`src/rtl/pe_ifetch_pkg.sv`:
```
// pe_ifetch_pkg: shared definitions for the PE instruction-fetch stage.
//   - Default PE instruction width and instruction-memory address width.
//   - Bit positions of the 2-bit data-select and 2-bit predication fields
//     that sit above the raw instruction in every fetched word.
//   - fetch_action_e and pe_fetch_action(): the per-edge decision the fetch
//     stage makes. It is kept here so the priority order is written once.
package pe_ifetch_pkg;

  localparam int DEF_PE_INS_WIDTH        = 32;
  localparam int DEF_PE_I_MEM_ADDR_WIDTH = 13;

  // Fetched word layout: {pred[1:0], dsel[1:0], instr[INS_WIDTH-1:0]}
  localparam int DEF_PE_DSEL_LSB = DEF_PE_INS_WIDTH;
  localparam int DEF_PE_PRED_LSB = DEF_PE_INS_WIDTH + 2;

  typedef enum logic [1:0] {
    FA_REDIRECT,
    FA_FREEZE,
    FA_IDLE,
    FA_ADVANCE
  } fetch_action_e;

  // The checks are ordered by priority: a redirect beats any freeze, and a
  // freeze only happens when something is actually sitting on the output.
  function automatic fetch_action_e pe_fetch_action(input logic branch,
                                                    input logic stall_int,
                                                    input logic enable,
                                                    input logic out_valid);
    fetch_action_e act;
    if (branch)                        act = FA_REDIRECT;
    else if (stall_int && out_valid)   act = FA_FREEZE;
    else if (!enable)                  act = FA_IDLE;
    else                               act = FA_ADVANCE;
    return act;
  endfunction

endpackage

```
`src/rtl/pe_ifetch.sv`:
```
// pe_ifetch: PE instruction-fetch stage.
// The stage drives the word address of a synchronous instruction memory,
// which returns data one cycle after the address. It tracks which memory
// words are real in-order fetches. It keeps a one-entry skid buffer so a
// word is never lost while decode stalls. Branch redirects are applied here.
//
// Ports:
//   iClk, iReset_n          clock; synchronous active-low reset
//   iEnable                 run enable (low freezes fetch, masks valid)
//   oIF_IMEM_Addr           word address to instruction memory (= PC reg)
//   iIMEM_IF_Instruction    memory read data, one cycle after the address
//   oIF_ID_Valid            instruction/PC outputs valid
//   oIF_ID_Instruction      fetched word {pred, dsel, instr}
//   oIF_ID_PC               address of oIF_ID_Instruction
//   iID_IF_Stall            decode not accepting this cycle
//   iID_IF_Branch_Valid     redirect request
//   iID_IF_Branch_Target    redirect word address
//   oIF_Fetch_Count         (PE_IF_PERF_CNT_EN only) saturating transfer count
//   oIF_Stall_Count         (PE_IF_PERF_CNT_EN only) saturating stalled-valid count
//
// Build option: define PE_IF_PERF_CNT_EN to add the two performance counters.
module pe_ifetch
  import pe_ifetch_pkg::*;
#(
  parameter int                    INS_WIDTH  = DEF_PE_INS_WIDTH,
  parameter int                    ADDR_WIDTH = DEF_PE_I_MEM_ADDR_WIDTH,
  parameter logic [ADDR_WIDTH-1:0] RESET_PC   = '0
) (
  input  logic                  iClk,
  input  logic                  iReset_n,
  input  logic                  iEnable,
  output logic [ADDR_WIDTH-1:0] oIF_IMEM_Addr,
  input  logic [INS_WIDTH+3:0]  iIMEM_IF_Instruction,
  output logic                  oIF_ID_Valid,
  output logic [INS_WIDTH+3:0]  oIF_ID_Instruction,
  output logic [ADDR_WIDTH-1:0] oIF_ID_PC,
  input  logic                  iID_IF_Stall,
  input  logic                  iID_IF_Branch_Valid,
  input  logic [ADDR_WIDTH-1:0] iID_IF_Branch_Target
`ifdef PE_IF_PERF_CNT_EN
  ,
  output logic [31:0]           oIF_Fetch_Count,
  output logic [31:0]           oIF_Stall_Count
`endif
);

  logic [ADDR_WIDTH-1:0] pc_q, pc_d;
  logic                  iss_valid_q, iss_valid_d;
  logic [ADDR_WIDTH-1:0] iss_pc_q, iss_pc_d;
  logic [INS_WIDTH+3:0]  hold_q, hold_d;
  logic [ADDR_WIDTH-1:0] hold_pc_q, hold_pc_d;
  logic                  hold_valid_q, hold_valid_d;

  logic          out_valid;
  logic          stall_int;
  fetch_action_e action;

  // The skid entry, when valid, is always older than whatever the memory is
  // showing, so it takes precedence on the output.
  always_comb begin
    out_valid = hold_valid_q | iss_valid_q;
    stall_int = iID_IF_Stall | ~iEnable;
    action    = pe_fetch_action(iID_IF_Branch_Valid, stall_int, iEnable, out_valid);
  end

  // While frozen the PC does not move. The memory therefore keeps returning
  // the word after the held one. That word is marked not-issued and is
  // simply read again once the freeze releases.
  always_comb begin
    pc_d         = pc_q;
    iss_valid_d  = iss_valid_q;
    iss_pc_d     = iss_pc_q;
    hold_d       = hold_q;
    hold_pc_d    = hold_pc_q;
    hold_valid_d = hold_valid_q;
    unique case (action)
      FA_REDIRECT: begin
        pc_d         = iID_IF_Branch_Target;
        iss_valid_d  = 1'b0;
        hold_valid_d = 1'b0;
      end
      FA_FREEZE: begin
        if (!hold_valid_q) begin
          hold_d       = iIMEM_IF_Instruction;
          hold_pc_d    = iss_pc_q;
          hold_valid_d = 1'b1;
        end
        iss_valid_d = 1'b0;
      end
      FA_IDLE: begin
        iss_valid_d = 1'b0;
      end
      default: begin
        pc_d         = pc_q + 1'b1;
        iss_pc_d     = pc_q;
        iss_valid_d  = 1'b1;
        hold_valid_d = 1'b0;
      end
    endcase
  end

  // The data and PC registers are also cleared, so the don't-care outputs
  // after reset are driven by defined values.
  always_ff @(posedge iClk) begin
    if (!iReset_n) begin
      pc_q         <= RESET_PC;
      iss_valid_q  <= 1'b0;
      iss_pc_q     <= RESET_PC;
      hold_q       <= '0;
      hold_pc_q    <= RESET_PC;
      hold_valid_q <= 1'b0;
    end else begin
      pc_q         <= pc_d;
      iss_valid_q  <= iss_valid_d;
      iss_pc_q     <= iss_pc_d;
      hold_q       <= hold_d;
      hold_pc_q    <= hold_pc_d;
      hold_valid_q <= hold_valid_d;
    end
  end

  assign oIF_IMEM_Addr      = pc_q;
  assign oIF_ID_Valid       = out_valid & iEnable;
  assign oIF_ID_Instruction = hold_valid_q ? hold_q : iIMEM_IF_Instruction;
  assign oIF_ID_PC          = hold_valid_q ? hold_pc_q : iss_pc_q;

`ifdef PE_IF_PERF_CNT_EN
  logic [31:0] fetch_cnt_q, fetch_cnt_d;
  logic [31:0] stall_cnt_q, stall_cnt_d;

  // Both counters stop at all-ones rather than wrapping.
  always_comb begin
    fetch_cnt_d = fetch_cnt_q;
    stall_cnt_d = stall_cnt_q;
    if (oIF_ID_Valid && !iID_IF_Stall && (fetch_cnt_q != '1))
      fetch_cnt_d = fetch_cnt_q + 32'd1;
    if (oIF_ID_Valid && iID_IF_Stall && (stall_cnt_q != '1))
      stall_cnt_d = stall_cnt_q + 32'd1;
  end

  always_ff @(posedge iClk) begin
    if (!iReset_n) begin
      fetch_cnt_q <= '0;
      stall_cnt_q <= '0;
    end else begin
      fetch_cnt_q <= fetch_cnt_d;
      stall_cnt_q <= stall_cnt_d;
    end
  end

  assign oIF_Fetch_Count = fetch_cnt_q;
  assign oIF_Stall_Count = stall_cnt_q;
`endif

endmodule
```
`config.mk`:
```
export PLATFORM = asap7
export DESIGN_NAME = pe_ifetch
export DESIGN_NICKNAME = d
export VERILOG_FILES = /design/src/rtl/pe_ifetch_pkg.sv /design/src/rtl/pe_ifetch.sv
export SDC_FILE = /design/constraint.sdc
export NUM_CORES = 1
export LEC_CHECK = 0
export BUFFER_PORTS_ARGS = -buffer_cell BUFx4_ASAP7_75t_R
export CORE_MARGIN = 2.5
export CORE_UTILIZATION = 59
export CORNER = WC
export CTS_CLUSTER_SIZE = 12
export DETAILED_ROUTE_END_ITERATION = 10
export PLACE_DENSITY = 0.95
export SKIP_LAST_GASP = 1
export SLEW_MARGIN = 10
export SYNTH_ARGS = -nofsm -noshare
export SYNTH_HDL_FRONTEND = slang
export SYNTH_SLANG_ARGS = --single-unit
```
`constraint.sdc`:
```
# times in ps, capacitances in fF
create_clock -name iClk -period 690 [get_ports iClk]
set_clock_uncertainty 10 [all_clocks]
set_input_delay 138 -clock iClk [delete_from_list [all_inputs] [get_ports iClk]]
set_output_delay 138 -clock iClk [all_outputs]
set_load 1 [all_outputs]
```
======== Yosys cells after proc, flatten, opt, wreduce, memory -nomap -nowiden ========
Cells that the tools add are included.
word-level totals
  register bits after elaboration ......... 77
  bits in latches ......................... 0
  RAM bits ................................ 0
  ROM bits ................................ 0
  bits of input ports ..................... 54
  word-level logic and storage cells ...... 25
  memories kept ........................... 0
operators by class
  add/subtract/negate cells ............... 1
  multipliers ............................. 0
  divide/modulo/power cells ............... 0
  $lt $le $gt $ge ......................... 0
  equal/unequal tests ..................... 2
  shift-type cells ........................ 0
  mux-type cells .......................... 8
  bitwise operators ....................... 4
  reductions and logical operators ........ 4
operators with widths
  operator               count
  $mux 36                1
  $pmux 13 s2            1
  $add 13x1->13 const B  1
  $mux 13                1
  $mux 2                 2
  $reduce_or 3->1        1
  $eq 2x1->1 const B     1
  $eq 2x2->1 const B     1
  $logic_not 2->1        1
  $mux 1                 2
  $or 1x1->1             2
  $pmux 1 s2             1
  $reduce_or 2->1        1
  $and 1x1->1            1
  $logic_and 1x1->1      1
  $not 1->1              1

======== Longest topological paths before layout ========
Gate-level depths: netlist (run 1).
  depth in word-level cells ............... 8
  depth in mapped cells ................... 8
  depth with buffers taken out ............ 5

======== Worst setup path before layout (run 1) ========
No wires, ideal clock.
  kind .................................... reg2out
  start ................................... register hold_valid_q
  end ..................................... output port oIF_ID_PC[10]
  arrival time ............................ 264.0 ps
  slack ................................... 278.0 ps
  stages on the path, launching flop included .. 6
  buffers on the path ..................... 3
  path through ............................ DFFHQNx1 > BUFx3 > BUFx3 > BUFx3 > NAND2x1 > OA21x2
between the ends
  cells in the longest elaborated chain, start to end .. 1
RTL lines
  element                 RTL line          source
  start, declared         pe_ifetch.sv:52   logic hold_valid_q, hold_valid_d;
  start signal, assigned  pe_ifetch.sv:118  hold_valid_q <= hold_valid_d;
  $mux 13                 -
  end, declared           pe_ifetch.sv:36   output logic [ADDR_WIDTH-1:0] oIF_ID_PC,
No other way between the ends.

======== Final worst setup path (run 1) ========
  start ................................... register hold_valid_q
  end ..................................... output port oIF_ID_Instruction[1]
between the ends
  cells in the longest elaborated chain, start to end .. 1
RTL lines
  element        RTL line         source
  $mux 36        -
  end, declared  pe_ifetch.sv:35  output logic [INS_WIDTH+3:0] oIF_ID_Instruction,
No other way between the ends.

==> summary.txt, run 1 <==
Run status
  – Status: finished clean

Layout
  – Share of cells above drive strength 1: 0.439
  – Layout Cells excl Fill: 619
  – FILL cells: 510
  – Antenna cells: 0
  – Final nets: 594
  – Area Growth Syn to Fin: 12.9%
  – Multi-input gate area: 30.5 µm²
  – FF/Latch Area: 22.5 µm²
  – Design Area, Final: 70.4 µm²

GRT
  – Vias in the first global route: 3932
  – Grt ovf: 0
  – Largest net degree at the start of global routing: 79
  – First-pass GRT wire length: 2.04 mm
  – GRT Util Overall: 0.0674

Clock network
  – CTS tree: done
  – H-tree levels: 3
  – Clock buffer count from CTS: 9
  – Post-CTS Hold Buffers: 0
  – Clock Tree Root: BUFx2
  – Clk slew on worst S/H paths: 55 ps
  – Bufs on Longest Clock Path: 2
  – Post-CTS Resized: 0
  – Later-pin clock latency in the skew report: 96 ps
  – Post-CTS setup buffer count: 0
  – # clock sinks: 77

Synth
  – Synthesized area: 62.3 µm²
  – Seq/Total Area, Yosys: 0.360
  – Synth top area cells: DFFHQNx1, OA211x2, BUFx2, NAND2x1, AO21x1
  – Syn Nets: 568
  – Synth Instances: 514
  – Mean area per synthesized cell: 0.121 µm²
  – Async S/R FF share, synth: 0
  – Most frequent cells after synthesis: BUFx2, DFFHQNx1, NAND2x1
  – Most common cell in the synthesized netlist: BUFx2
  – Yosys reg bits: 77
  – Post-synthesis cell type count: 33
  – Yosys top cell by area: DFFHQNx1
  – Yosys warns: 1
  – Synth top area share: 0.360
  – Ys flop type: DFFHQNx1

Placed design
  – IO buf count: 116
  – Placed Cells: 603
  – Final HPWL DP: 1.02 mm
  – Placed instance area: 68.9 µm²
  – Routability congestion estimate: 0.524

Die
  – I/O pins: 117
  – Rows: 37
  – Die X: 15.3 µm
  – Initial Util: 0.611
  – Die H: 15.3 µm
  – Core Box Area: 102 µm²
  – Full die area: 233 µm²

Setup path
  – CP startpoint kind: register
  – Reg-to-reg slack, setup: 239 ps
  – Maximum fanout along the worst path: 60
  – Crit Path Category: reg2out
  – Worst EP arrival: 466 ps
  – Worst Setup End Kind: output pin
  – Req. time, crit path: 542 ps

Power and ir drop
  – Maximum VDD drop: 1330 µV
  – P_leak: 909 nW
  – Power per cell area: 3140 nW/µm²

Timing
  – Final critical-path share of the clock period: 0.890
  – Worst slew pin tran: 195 ps
  – Final min period: 614 ps
  – Final setup viols: 0
  – Max frequency: 1630 MHz
  – Worst rel slew slack: 0.390
  – Hold Violations, Final: 0
  – RSZ-0062 raised after global routing: no
  – Fin. max-slew vios: 0
  – Setup TNS Final: 0 ps

Run
  – Max-Cap Viols: 0

Detailed routing
  – Final antenna-violating net count: 0
  – Initial DRC Count: 148
  – DR pass1 iterations: 4
  – Vias/cell: 7.07
  – Drt wl/cell: 2.16 µm
  – Post-route DRC: 0
  – Routed WL: 1.33 mm
  – DR vias: 4379

Hold path
  – Worst min-delay path class: reg2reg
==> path summary, 6_finish.rpt <==
kind / start / to / depth (start not counted)
worst max-delay path: hold_valid_q / oIF_ID_Instruction[1] / 4
worst min-delay path: iss_pc_q[0] / iss_pc_q[0] / 1
worst max register to register: hold_valid_q / hold_q[9] / 4
worst min register to register: iss_pc_q[0] / iss_pc_q[0] / 1
==> worst max-delay path, cell delays in order (launching register included) <==
cell	delay (ps)
DFFHQNx3	117
BUFx5	97
NOR2x1	47
AO21x1	45
BUFx4	44
==> through the flow <==
| stage | power (mW) | util | setup WS [ps] | hold slack (ps) |
|---|---|---|---|---|
| after floorplan | 0.150 | - | 278 | 73.8 |
| after global placement | 0.164 | 0.675 | 176 | 77.6 |
| after detailed placement | 0.165 | 0.675 | 168 | 79.6 |
| after CTS | 0.222 | 0.690 | 77.6 | 77.6 |
| after global routing | 0.227 | 0.690 | 52.2 | 75.7 |
| final | 0.221 | 0.690 | 75.7 | 78.4 |
==> kinds of logic (layout without fill, tap and decap cells) <==
family,after synthesis,count (layout),share of synthesized area
xor gates and xnor gates,2,2,0.00538
AOI/OAI and AO/OA,149,149,0.270
buffers and inverters,137,168,0.151
and+or+nand+nor,149,149,0.214
DFF,77,77,0.360
==> power by group <==
group	total [mW]	internal, mW	leakage, nW	switching (mW)
sequential	0.115	0.110	204	0.00457
combinational	0.0456	0.0269	681	0.0180
clock	0.0602	0.0271	23.6	0.0331
==> final cells by class <==
type,instances,share of cell area
Timing Repair Buffer,120,0.175
Sequential cell,77,0.319
Inverter,32,0.0201
Tap cell,74,0.0307
Clock buffer,16,0.0215
Multi-Input combinational cell,300,0.433
==> layer usage <==
metal / wire length (µm) / up-vias / track usage
M1: - / 1732 / -
M2: 491 / 2313 / 0.144
M3: 576 / 272 / 0.120
M4: 187 / 62 / 0.0406
M5: 77 / 0 / 0.0281
M6: 0 / 0 / 0
M7: 0 / - / 0
==> sequential cells by signal, indices dropped and copies added, names as in the netlist <==
name	count
oIF_IMEM_Addr	13
iss_pc_q	13
hold_q	36
hold_pc_q	13
iss_valid_q	1
hold_valid_q	1
==> cells in the final DEF (no fill, tap or decap), types with 6 or more instances in the layout <==
cell	synthesis	final
NOR2x1	40	40
INVx1	31	31
AND2x2	9	9
BUFx2	92	12
AND3x1	7	7
OA211x2	68	68
DFFHQNx1	77	76
NAND2x1	76	76
OR3x1	6	6
OA21x2	14	14
BUFx4	0	116
AO21x1	44	44
Note: power is estimated with default switching activity, not from simulation.
==> run 2: changes to the inputs <==
- CORE_UTILIZATION: 59 -> 35
- PLACE_DENSITY: 0.95 -> 0.65
- clock period: 690 -> 670 ps (I/O delays scaled with it)
==> run 2 against run 1 <==
Sequential power increased by 3%. Routed wire length is 5.9% higher. Worst hold slack better by 3.2 ps. Cell count up 4.0%. Critical path depth is the same. Sequential share of layout area shrank 0.39 points.
==> summary.txt, run 2 (synthesis results as in run 1) <==
Clock network
  – Clock buffer count from CTS: 9
  – H-tree levels: 3
  – Post-CTS setup buffer count: 0
  – Clock Tree Root: BUFx4
  – Bufs on Longest Clock Path: 2
  – Clk slew on worst S/H paths: 37 ps
  – Post-CTS Hold Buffers: 0
  – CTS tree: done
  – Post-CTS Resized: 0
  – Later-pin clock latency in the skew report: 93 ps
  – # clock sinks: 77

Detailed routing
  – Vias/cell: 6.78
  – Drt wl/cell: 2.19 µm
  – Post-route DRC: 0
  – DR vias: 4364
  – DR pass1 iterations: 3
  – Initial DRC Count: 82
  – Routed WL: 1.41 mm
  – Final antenna-violating net count: 0

Die
  – I/O pins: 117
  – Rows: 48
  – Die H: 18.3 µm
  – Core Box Area: 172 µm²
  – Full die area: 336 µm²
  – Initial Util: 0.362
  – Die X: 18.3 µm

Timing
  – RSZ-0062 raised after global routing: no
  – Setup TNS Final: 0 ps
  – Max frequency: 1650 MHz
  – Final worst-path setup slack: 62.2 ps
  – Final critical-path share of the clock period: 0.907
  – Fin. max-slew vios: 0
  – Final setup viols: 0
  – Worst rel slew slack: 0.299
  – Hold Violations, Final: 0
  – Final min period: 608 ps
  – Worst slew pin tran: 224 ps

Layout
  – Biggest register: hold_q
  – Largest register FFs: 36
  – Most frequent cells in the layout: BUFx4, NAND2x1, DFFHQNx1, OA211x2, AO21x1
  – Share of cells above drive strength 1: 0.442
  – Commonest non-fill, non-tap cell in the layout: BUFx4
  – Final nets: 597
  – Area Growth Syn to Fin: 14.3%
  – Antenna cells: 0

Setup path
  – Crit Path Category: reg2out
  – Critical Path Source: hold_valid_q
  – Worst reg2reg startpoint: hold_valid_q
  – Maximum fanout along the worst path: 33
  – CP startpoint kind: register
  – Req. time, crit path: 526 ps
  – Worst Setup End Kind: output pin
  – Worst EP arrival: 464 ps

GRT
  – Grt ovf: 0
  – GRT Util Overall: 0.0495
  – First-pass GRT wire length: 2.13 mm
  – Largest net degree at the start of global routing: 79
  – Vias in the first global route: 4029

Placed design
  – Post-Place Setup Slack: 167 ps
  – Final HPWL DP: 1.05 mm
  – IO buf count: 116
  – Routability congestion estimate: 0.515

Run status
  – Status: finished clean

Run
  – Max-Cap Viols: 0

Hold path
  – Worst min-delay path class: reg2reg
  – Worst hold start: iss_pc_q[0]

Power and ir drop
  – Maximum VDD drop: 799 µV
  – Power per cell area: 3200 nW/µm²
  – P_leak: 915 nW
[run 2: cell count changes in the layout (fill, tap and decap cells not counted), moves of 2 or more]
cell and delta:
BUFx10 -2, BUFx2 -7, INVx3 +4, BUFx4 +9
[run 2: where the power goes]
part	internal (mW)	total [mW]	switching [mW]	leakage (nW)
clock	0.0252	0.0623	0.0370	22.9
sequential	0.114	0.119	0.00491	204
combinational	0.0279	0.0469	0.0183	688
total	0.167	0.228	0.0602	915
[run 2: through the flow]
step / total power, mW / instance area [µm²] / utilization / hold WS, ps / cells
6_report: 0.228 / 71.3 / 0.414 / 81.6 / 644
5_1_grt: 0.236 / 71.3 / 0.414 / 76.6 / 644
4_1_cts: 0.230 / 71.3 / 0.414 / 79.3 / 644
3_5_place_dp: 0.170 / 69.8 / 0.405 / 81.1 / 628
3_3_place_gp: 0.170 / 69.8 / 0.405 / 79.5 / 628
2_1_floorplan: 0.155 / 62.3 / - / 73.8 / 514
[run 2: final timing paths]
| kind | slack, ps | depth (start not counted) | to |
|---|---|---|---|
| worst max-delay path | 62 | 4 | oIF_ID_Instruction[27] |
| worst min register to register | 82 | 1 | iss_pc_q[0] |
| worst max register to register | 161 | 3 | hold_q[27] |
| worst min-delay path | 82 | 1 | iss_pc_q[0] |
[run 2: per-layer routing]
metal / up-vias / part of all wire / wire [µm] / track usage
M7: - / 0 / 0 / 0
M6: 0 / 0 / 0 / 0
M5: 0 / 0.063 / 89 / 0.0244
M4: 68 / 0.13 / 183 / 0.0350
M3: 243 / 0.39 / 556 / 0.0789
M2: 2316 / 0.41 / 583 / 0.108
M1: 1737 / - / - / -
[run 2: cell type report]
cell class | count | area (µm²)
well taps | 96 | 2.80
clock buffers | 12 | 1.18
flip-flops and latches | 77 | 22.5
fillers | 859 | 101
multi-input cells | 300 | 30.5
repair buffers | 123 | 12.6
clock inverters | 4 | 0.292
inverters | 32 | 1.41
[run 2: critical path, cell delays in order, from the launching register on]
cell	delay, ps
DFFHQNx3	178
BUFx2	80
NOR2x1	26
AO21x1	39
BUFx4	43
==> run 3: changes to the inputs <==
- PLACE_DENSITY: 0.65 -> default
==> run 3 against run 2 <==
Die area unchanged. Via count is 0.69% lower. Cell count down 0.47%. Global-route usage grew 0.051 points. Sequential share of layout area about the same. Flip-flop and latch count is the same. Critical path depth unchanged. First-iteration DRC count is 9.8% lower. Count of clock-buffer cells in the layout is 2 higher. Maximum frequency is 3.1% lower. Non-clock buffer count fell by 3. Critical path type unchanged. Largest cell class unchanged. Sequential power hardly changed.
==> summary.txt, run 3 (synthesis results as in run 1) <==
Run status
  – Status: finished clean

Layout
  – Commonest non-fill, non-tap cell in the layout: BUFx4
  – Layout Cells excl Fill: 641
  – Largest register FFs: 36
  – Biggest register: hold_q
  – Area Growth Syn to Fin: 14.4%
  – Antenna cells: 0
  – Most frequent cells in the layout: BUFx4, NAND2x1, DFFHQNx1, OA211x2, AO21x1
  – Final nets: 594
  – Share of cells above drive strength 1: 0.439
  – Design Area, Final: 71.3 µm²

Detailed routing
  – DR vias: 4334
  – DR pass1 iterations: 4
  – Final antenna-violating net count: 0
  – Drt wl/cell: 2.20 µm
  – Routed WL: 1.41 mm
  – Post-route DRC: 0
  – Initial DRC Count: 74
  – Vias/cell: 6.76

Die
  – Initial Util: 0.362
  – Die H: 18.3 µm
  – Core Box Area: 172 µm²
  – Full die area: 336 µm²
  – Rows: 48
  – I/O pins: 117
  – Die X: 18.3 µm

Clock network
  – # clock sinks: 77
  – Post-CTS setup buffer count: 0
  – Clock buffer count from CTS: 9
  – CTS tree: done
  – Bufs on Longest Clock Path: 2
  – Clock Tree Root: BUFx4
  – Post-CTS Resized: 0
  – Later-pin clock latency in the skew report: 93 ps
  – Clk slew on worst S/H paths: 36 ps
  – Post-CTS Hold Buffers: 0
  – H-tree levels: 3

Timing
  – Final worst-path setup slack: 42.5 ps
  – Final setup viols: 0
  – WHS: 84.1 ps
  – Hold Violations, Final: 0
  – Worst rel slew slack: 0.377
  – Max frequency: 1590 MHz
  – Final min period: 627 ps
  – Final critical-path share of the clock period: 0.937
  – Setup TNS Final: 0 ps
  – RSZ-0062 raised after global routing: no
  – Fin. max-slew vios: 0
  – Worst slew pin tran: 199 ps

GRT
  – Grt ovf: 0
  – First-pass GRT wire length: 2.18 mm
  – Vias in the first global route: 4009
  – GRT Util Overall: 0.0500
  – Largest net degree at the start of global routing: 79

Power and ir drop
  – Maximum VDD drop: 838 µV
  – P_leak: 915 nW
  – Power per cell area: 3300 nW/µm²

Placed design
  – Post-Place Setup Slack: 149 ps
  – IO buf count: 116
  – Placed Cells: 625
  – Final HPWL DP: 1.04 mm
  – Routability congestion estimate: 0.522
  – Placed instance area: 69.5 µm²

Setup path
  – Crit Path Category: reg2out
  – Req. time, crit path: 526 ps
  – Maximum fanout along the worst path: 36
  – CP startpoint kind: register
  – Worst Setup End Kind: output pin
  – Worst EP arrival: 483 ps

Hold path
  – Worst min-delay path class: in2reg

Run
  – Max-Cap Viols: 0
[run 3: cell types whose count changed in the layout (fill, tap and decap cells not counted)]
cell    before  now
BUFx5        1    2
BUFx4f       1    4
INVx3        4    2
BUFx6f       3    2
BUFx10       0    1
BUFx2        5    0
[run 3: worst max-delay path, stage by stage (launching register included)]
cell and delay [ps]:
DFFHQNx3 158, BUFx5 101, NOR2x1 36, AO21x1 41, BUFx4 42
[run 3: final cells by class]
type,count,area [µm²]
well taps,96,2.80
clock buffers,14,1.59
flip-flops and latches,77,22.5
multi-input cells,300,30.5
fillers,876,101
clock inverters,2,0.146
inverters,32,1.41
repair buffers,120,12.4
[run 3: metal layers]
| metal | global-route usage | wire length [µm] | up-vias |
|---|---|---|---|
| M5 | 0.0219 | 81 | 0 |
| M1 | - | - | 1731 |
| M4 | 0.0302 | 168 | 64 |
| M2 | 0.116 | 610 | 2285 |
| M3 | 0.0801 | 549 | 254 |
| M7 | 0 | 0 | - |
| M6 | 0 | 0 | 0 |
[run 3: path summary, 6_finish.rpt]
path                           startpoint                     end  slack [ps]  depth (start not counted)
setup / recovery             hold_valid_q  oIF_ID_Instruction[25]          43                          4
hold / removal    iID_IF_Branch_Target[4]        oIF_IMEM_Addr[4]          84                          3
setup reg to reg             hold_valid_q              hold_q[17]         169                          4
hold reg to reg               iss_pc_q[0]             iss_pc_q[0]          90                          1
[run 3: report_power, final]
part,internal (mW),switching (mW),total (mW)
Sequential,0.114,0.00481,0.119
Clock,0.0332,0.0366,0.0698
Combinational,0.0277,0.0183,0.0467
Total,0.175,0.0597,0.235
[run 3: through the flow]
step,utilization,power [mW]
2_1_floorplan,-,0.155
6_report,0.414,0.235
3_3_place_gp,0.404,0.170
3_5_place_dp,0.404,0.170
4_1_cts,0.414,0.238
5_1_grt,0.414,0.244
